--- src/rtl/mic_tdm_sched.sv ---
// 4-mic I2S TDM frame scheduler: one holding register per channel, serial output MSB-first, lrclk one bit ahead.
// Optional MIC_TDM_UNDERRUN_CNT_EN adds a saturating underrun counter and makes underrun flags per-frame.
module mic_tdm_sched #(
    parameter int WORD_LEN = 16,
    parameter int CLK_DIV  = 4
) (
    input  logic                  clk,
    input  logic                  reset,
    input  logic                  enable,
    input  logic [3:0]            ch_valid,
    input  logic [4*WORD_LEN-1:0] ch_data,
    output logic [3:0]            ch_ready,
    output logic                  i2s_clk,
    output logic                  i2s_lrclk,
    output logic                  i2s_data,
    output logic                  frame_start,
    output logic [3:0]            underrun,
`ifdef MIC_TDM_UNDERRUN_CNT_EN
    output logic [15:0]           underrun_cnt,
`endif
    output logic                  busy
);

    localparam int FRAME_BITS = 4 * WORD_LEN;
    localparam int K_W        = $clog2(FRAME_BITS);
    localparam int DIV_W      = (CLK_DIV > 1) ? $clog2(CLK_DIV) : 1;
    localparam logic [DIV_W-1:0] DIV_TC = DIV_W'(CLK_DIV - 1);
    localparam logic [K_W-1:0]   K_LAST = K_W'(FRAME_BITS - 1);

    typedef enum logic [1:0] {IDLE, RUN, DRAIN} state_t;

    state_t              state;
    logic [WORD_LEN-1:0] hold [4];
    logic [3:0]          full;
    logic [WORD_LEN-1:0] shreg;
    logic [DIV_W-1:0]    div;
    logic [K_W-1:0]      k;
`ifdef MIC_TDM_UNDERRUN_CNT_EN
    logic [3:0]          frame_flags;
`endif

    logic                div_tc;
    logic                fall;
    logic [1:0]          slot;
    logic                slot_load;
    logic [K_W-1:0]      k_next;
    logic                next_ws;
    logic                load_empty;
    logic [WORD_LEN-1:0] load_word;

    // k is the index of the bit launched at the next falling edge.
    always_comb begin
        div_tc     = (div == DIV_TC);
        fall       = (state != IDLE) && div_tc && i2s_clk;
        slot       = 2'(32'(k) / WORD_LEN);
        slot_load  = ((32'(k) % WORD_LEN) == 0);
        k_next     = (k == K_LAST) ? '0 : k + K_W'(1);
        next_ws    = ((32'(k_next) / WORD_LEN) >= 2);
        load_empty = ~full[slot];
        load_word  = full[slot] ? hold[slot] : '0;
    end

    assign ch_ready = ~full;

    always_ff @(posedge clk) begin
        if (reset) begin
            state       <= IDLE;
            full        <= '0;
            shreg       <= '0;
            div         <= '0;
            k           <= '0;
            i2s_clk     <= 1'b0;
            i2s_lrclk   <= 1'b0;
            i2s_data    <= 1'b0;
            frame_start <= 1'b0;
            underrun    <= '0;
            busy        <= 1'b0;
            for (int n = 0; n < 4; n++) hold[n] <= '0;
`ifdef MIC_TDM_UNDERRUN_CNT_EN
            underrun_cnt <= '0;
            frame_flags  <= '0;
`endif
        end else begin
            frame_start <= 1'b0;
            for (int n = 0; n < 4; n++) begin
                if (ch_valid[n] && !full[n]) begin
                    hold[n] <= ch_data[n*WORD_LEN +: WORD_LEN];
                    full[n] <= 1'b1;
                end
            end

            case (state)
                IDLE: begin
                    i2s_clk   <= 1'b0;
                    i2s_lrclk <= 1'b0;
                    i2s_data  <= 1'b0;
                    // The start cycle already counts as the first divider step.
                    if (enable) begin
                        state <= RUN;
                        busy  <= 1'b1;
                        if (div_tc) i2s_clk <= 1'b1;
                        else        div     <= div + DIV_W'(1);
                    end
                end
                default: begin
                    if (state == RUN && !enable) state <= DRAIN;
                    if (!div_tc) begin
                        div <= div + DIV_W'(1);
                    end else begin
                        div     <= '0;
                        i2s_clk <= ~i2s_clk;
                        if (fall) begin
                            // In DRAIN, k back at 0 means bit 63 has just completed.
                            if (state == DRAIN && k == '0) begin
                                state     <= IDLE;
                                busy      <= 1'b0;
                                i2s_data  <= 1'b0;
                                i2s_lrclk <= 1'b0;
                            end else begin
                                k         <= k_next;
                                i2s_lrclk <= next_ws;
                                if (slot_load) begin
                                    i2s_data <= load_word[WORD_LEN-1];
                                    shreg    <= load_word << 1;
                                    if (slot == 2'd0) frame_start <= 1'b1;
                                    if (!load_empty) begin
                                        full[slot] <= 1'b0;
                                    end else begin
`ifdef MIC_TDM_UNDERRUN_CNT_EN
                                        if (underrun_cnt != 16'hFFFF)
                                            underrun_cnt <= underrun_cnt + 16'd1;
`else
                                        underrun[slot] <= 1'b1;
`endif
                                    end
`ifdef MIC_TDM_UNDERRUN_CNT_EN
                                    // Slot 0 publishes the flags of the frame just finished.
                                    if (slot == 2'd0) begin
                                        underrun    <= frame_flags;
                                        frame_flags <= {3'b000, load_empty};
                                    end else begin
                                        frame_flags[slot] <= load_empty;
                                    end
`endif
                                end else begin
                                    i2s_data <= shreg[WORD_LEN-1];
                                    shreg    <= shreg << 1;
                                end
                            end
                        end
                    end
                end
            endcase
        end
    end

endmodule

--- config.mk ---
export PLATFORM = ihp-sg13g2
export DESIGN_NAME = mic_tdm_sched
export DESIGN_NICKNAME = d
export VERILOG_FILES = /design/src/rtl/mic_tdm_sched.sv
export SDC_FILE = /design/constraint.sdc
export NUM_CORES = 1
export LEC_CHECK = 0
export BUFFER_PORTS_ARGS = -buffer_cell sg13g2_buf_4
export CAP_MARGIN = 20
export CORE_UTILIZATION = 60
export DETAILED_ROUTE_END_ITERATION = 12
export PLACE_DENSITY_LB_ADDON = 0.08
export REMOVE_ABC_BUFFERS = 1
export SYNTH_ARGS = -nofsm -noshare
export SYNTH_HDL_FRONTEND = slang
export SYNTH_SLANG_ARGS = --single-unit
--- constraint.sdc ---
create_clock -name clk -period 2.55 [get_ports clk]
set_input_delay 0 -clock clk [delete_from_list [all_inputs] [get_ports clk]]
set_output_delay 0 -clock clk [all_outputs]
set_load 0.1 [all_outputs]
==> results <==
- The cell at the root of the clock tree is buf_4.
- For this block, the via count after detailed routing is 4,610.
- In this run the core area contains 32 standard-cell rows.
- Before CTS, the worst setup slack after placement is 1.05 ns.
- STA puts the critical path data required time at about 2.8 ns.
- For this run, the number of Yosys warnings is 1.
- The sequential cells in the finished layout cover a total of 0.00509 sq mm.
- The final max-slew violation count is 0.
- The arrival time at the worst endpoint is 1.77 ns.
- After synthesis the netlist holds a flip-flop and latch count of ~100.
- The startpoint identified for the worst register-to-register timing path is k[5].
- The average routed wire per standard cell is 26.0 um.
- The number of detailed-routing iterations run before antenna repair is 4.
- The total power draw is 3540 uW.
- In this run the worst hold path is classified as input pin to flip-flop.
- The routability-driven placement congestion ratio is 0.506.
- The worst hold path begins at ch_valid[3].
- Global routing used a little under an eighth of the available tracks.
- STA classifies the critical path endpoint as a flip-flop.
- Entering global routing, the biggest net connects 17 pins.
- For this design the top-level I/O count stands at 84.
- The via-per-instance ratio is between 5 and 6.
- The initial utilization of the core area, before any placement, comes to roughly three fifths.
- The number of max-cap violations is 0.
- The number of hold-slack violations in the final timing report was 0.
- In the layout the commonest cells are nand2_1 (135), dfrbpq_1 (104), tiehi (104), buf_4 (84), dlygate4sd3_1 (75).
- The number of max-fanout violations in the final report was 1.
- Setup violations remaining at the end of the flow were counted as 0.
- Cells fill between 80% and 90% of the core in the end.
- Hold is met by 0.0297 ns.
- The number of setup buffers added after CTS is 0.
- The H-tree level count is 4.
- The count of buffers added on input and output ports is slightly above 80.
- The final net count is between 800 and 900.
- After clock tree synthesis, the clock-pin slew on the worst setup and hold paths is roughly 0.040 ns.
- The die is around 160 um wide.
- For this design the static power due to leakage is about 0.25 uW.
- The post-synthesis instance area is roughly 0.0093 sq mm.
- The repair_antennas step left the layout with diodes totalling 0.
- After floorplanning, the core was sized to cover between 0.01 and 0.015 sq mm.
- The detail route stage leaves a number of antenna-violating nets equal to 0.
- The total congestion overflow after global routing is 0.
- Sorting the synthesized cells by area gives the leading types as dfrbpq_1 (55%), nand2_1 (11%), mux4_1 (7.0%), a21oi_1 (4.3%), nand3_1 (4.0%).
- The count of inserted tapcells is 0.
- The worst-case vdd ir drop is between 7 and 8 mV.
- The commonest non-fill, non-tap cell in the layout is nand2_1.
- The first-pass GRT wire length is between 30,000 and 40,000 um.
- In the final layout, the share of cells above drive strength 1 is 13.7%.
- The sequential element share of the synthesized area is a little under three fifths.
- The post-DP HPWL is ~14,000 um.
- The startpoint type of the worst setup path is a flip-flop.
- In the routed design, unresolved DRC markers number 0.
- The checks that failed: fanout limit.
- The total number of clock tree sinks is 104.
- The maximum fanout along the worst path is 8.
- The launch point of the worst path is k[5].
- The transition time of the tightest slew-check pin is roughly 0.42 ns.
- The post-synthesis instance total is approximately 500.
- The dominant cell type by area after synthesis is dfrbpq_1.
- The final worst clock skew is between 0.003 and 0.004 ns.
- The TritonCTS clock tree is built.
- The worst path uses between 60% and 70% of the clock period.
- The power per unit of standard cell area is between 200 and 300 mW/mm^2.
- Wire segments on Metal4 add up to 1310 um in the final route.
- The detailed router's first-iteration violation count is 290.
- The run finished, with violations left.
- The routed length on Metal2 is 11,500 um.
- In this run the deepest clock path goes through 2 buffers.
- The die covers approximately 0.025 sq mm.
- Summing all multi-input logic gate instances after layout gives roughly 0.0035 sq mm.
- The routed length on Metal3 is 7970 um.
- The number of global-route vias before repair is slightly below 5,000.
- Setup repair after global routing left no endpoint under its margin.
- The netlist uses 32 different library cells.
- After detailed routing, the total wire length is approximately 21,000 um.
- In this run the tightest slew margin relative to its limit is between 80% and 90%.
- The synthesized area divided by synthesized cell count is around 18 sq um.
- At the later pin of the worst-skew pair, clock insertion delay measures 0.34 ns.
- The CTS buffer count is 17.
- The chip height is approximately 160 um.
- The achievable clock frequency is between 600 and 700 MHz.
- The number of antenna violations at the first check in global routing is 0.
- The final critical-path required period is around 1.6 ns.
- The area share of the largest cell type after synthesis is a little under three fifths.
- The sum of negative setup slack is 0 ns.
- The final setup slack of the worst path is 0.994 ns.
- The area growth from synthesis to layout is 37.0%.
- The kind of critical path is flip-flop to flip-flop.
- After filler insertion, the fill cell instance count of the layout stands at between 500 and 600.
-- routing by layer --
metal | GRT usage (%) | up-vias | part of all wire [%]
Metal2 | 31.5 | 2092 | 55
Metal1 | - | 2331 | -
Metal4 | 0.764 | 5 | 6.3
Metal3 | 15.1 | 182 | 38
Metal5 | 0 | - | 0.18
-- cell type report --
class | count | area share [%]
Inverter | 20 | 0.858
Tie cell | 104 | 5.95
Multi-Input combinational cell | 346 | 27.9
Sequential cell | 104 | 40.2
Clock inverter | 8 | 0.343
Timing Repair Buffer | 202 | 21.7
Clock buffer | 17 | 3.09
-- cell families (layout without fill, tap and decap cells) --
logic type,after synthesis,in the layout,synth area share [%]
compound gates,111,111,11.8
simple gates,215,215,19.0
mux,18,18,7.19
xor+xnor,2,2,0.313
flops,104,104,55.0
buf+inv,62,247,6.68
other cells,1,104,0.0784
-- metrics by stage --
| step | instances | instance area [sq um] |
|---|---|---|
| final | 801 | 12700 |
| after detailed placement | 701 | 11000 |
| after CTS | 801 | 12700 |
| after global placement | 701 | 11000 |
| after floorplan | 574 | 9500 |
| after global routing | 801 | 12700 |
-- path summary, 6_finish.rpt --
| check | to | slack [ns] | depth (start not counted) |
|---|---|---|---|
| setup / recovery | shreg[1] | 0.99 | 6 |
| hold / removal | hold[3][12] | 0.03 | 4 |
| setup reg to reg | shreg[1] | 0.99 | 6 |
| hold reg to reg | underrun[0] | 0.29 | 2 |
-- registers in the layout (all words and copies together), names as in the netlist, named ones only --
name and count:
k 6, div 2, i2s_data 1, hold 64, state 2, full 4, shreg 15, underrun 4
busy 1, frame_start 1, i2s_clk 1, i2s_lrclk 1
-- power breakdown --
part	switching, uW	total, uW	internal (uW)
clock network	401	884	484
registers	30.3	2320	2290
logic	164	331	168
-- what timing repair did --
action,in CTS,in global routing
gates resized for setup,0,0
endpoints found under the hold margin,70,0
hold buffers,75,0
-- critical path, cell delays in order, from the launching register on --
cell and delay [ns]:
dfrbpq_1 0.27, nor3_1 0.11, a221oi_1 0.38, buf_1 0.25, buf_1 0.22, nand3_1 0.13, a21oi_2 0.07
-- Yosys cell counts --
master,count
nor2_1,8
buf_1,25
and3_1,2
nor3_1,2
a22oi_1,15
nand2_1,135
buf_2,4
mux4_1,17
mux2_1,1
tiehi,1
dfrbpq_1,104
buf_4,4
nor2b_1,1
and4_1,3
inv_1,20
nand3_1,41
nor3_2,1
a221oi_1,3
buf_8,8
buf_16,1
a21o_1,5
and2_1,7
a21oi_2,4
a21oi_1,44
or4_1,1
nand4_1,6
or2_1,1
nor4_2,1
o21ai_1,40
nor2_2,3
nand2b_1,3
xnor2_1,2
Note: power is estimated with default switching activity, not from simulation.
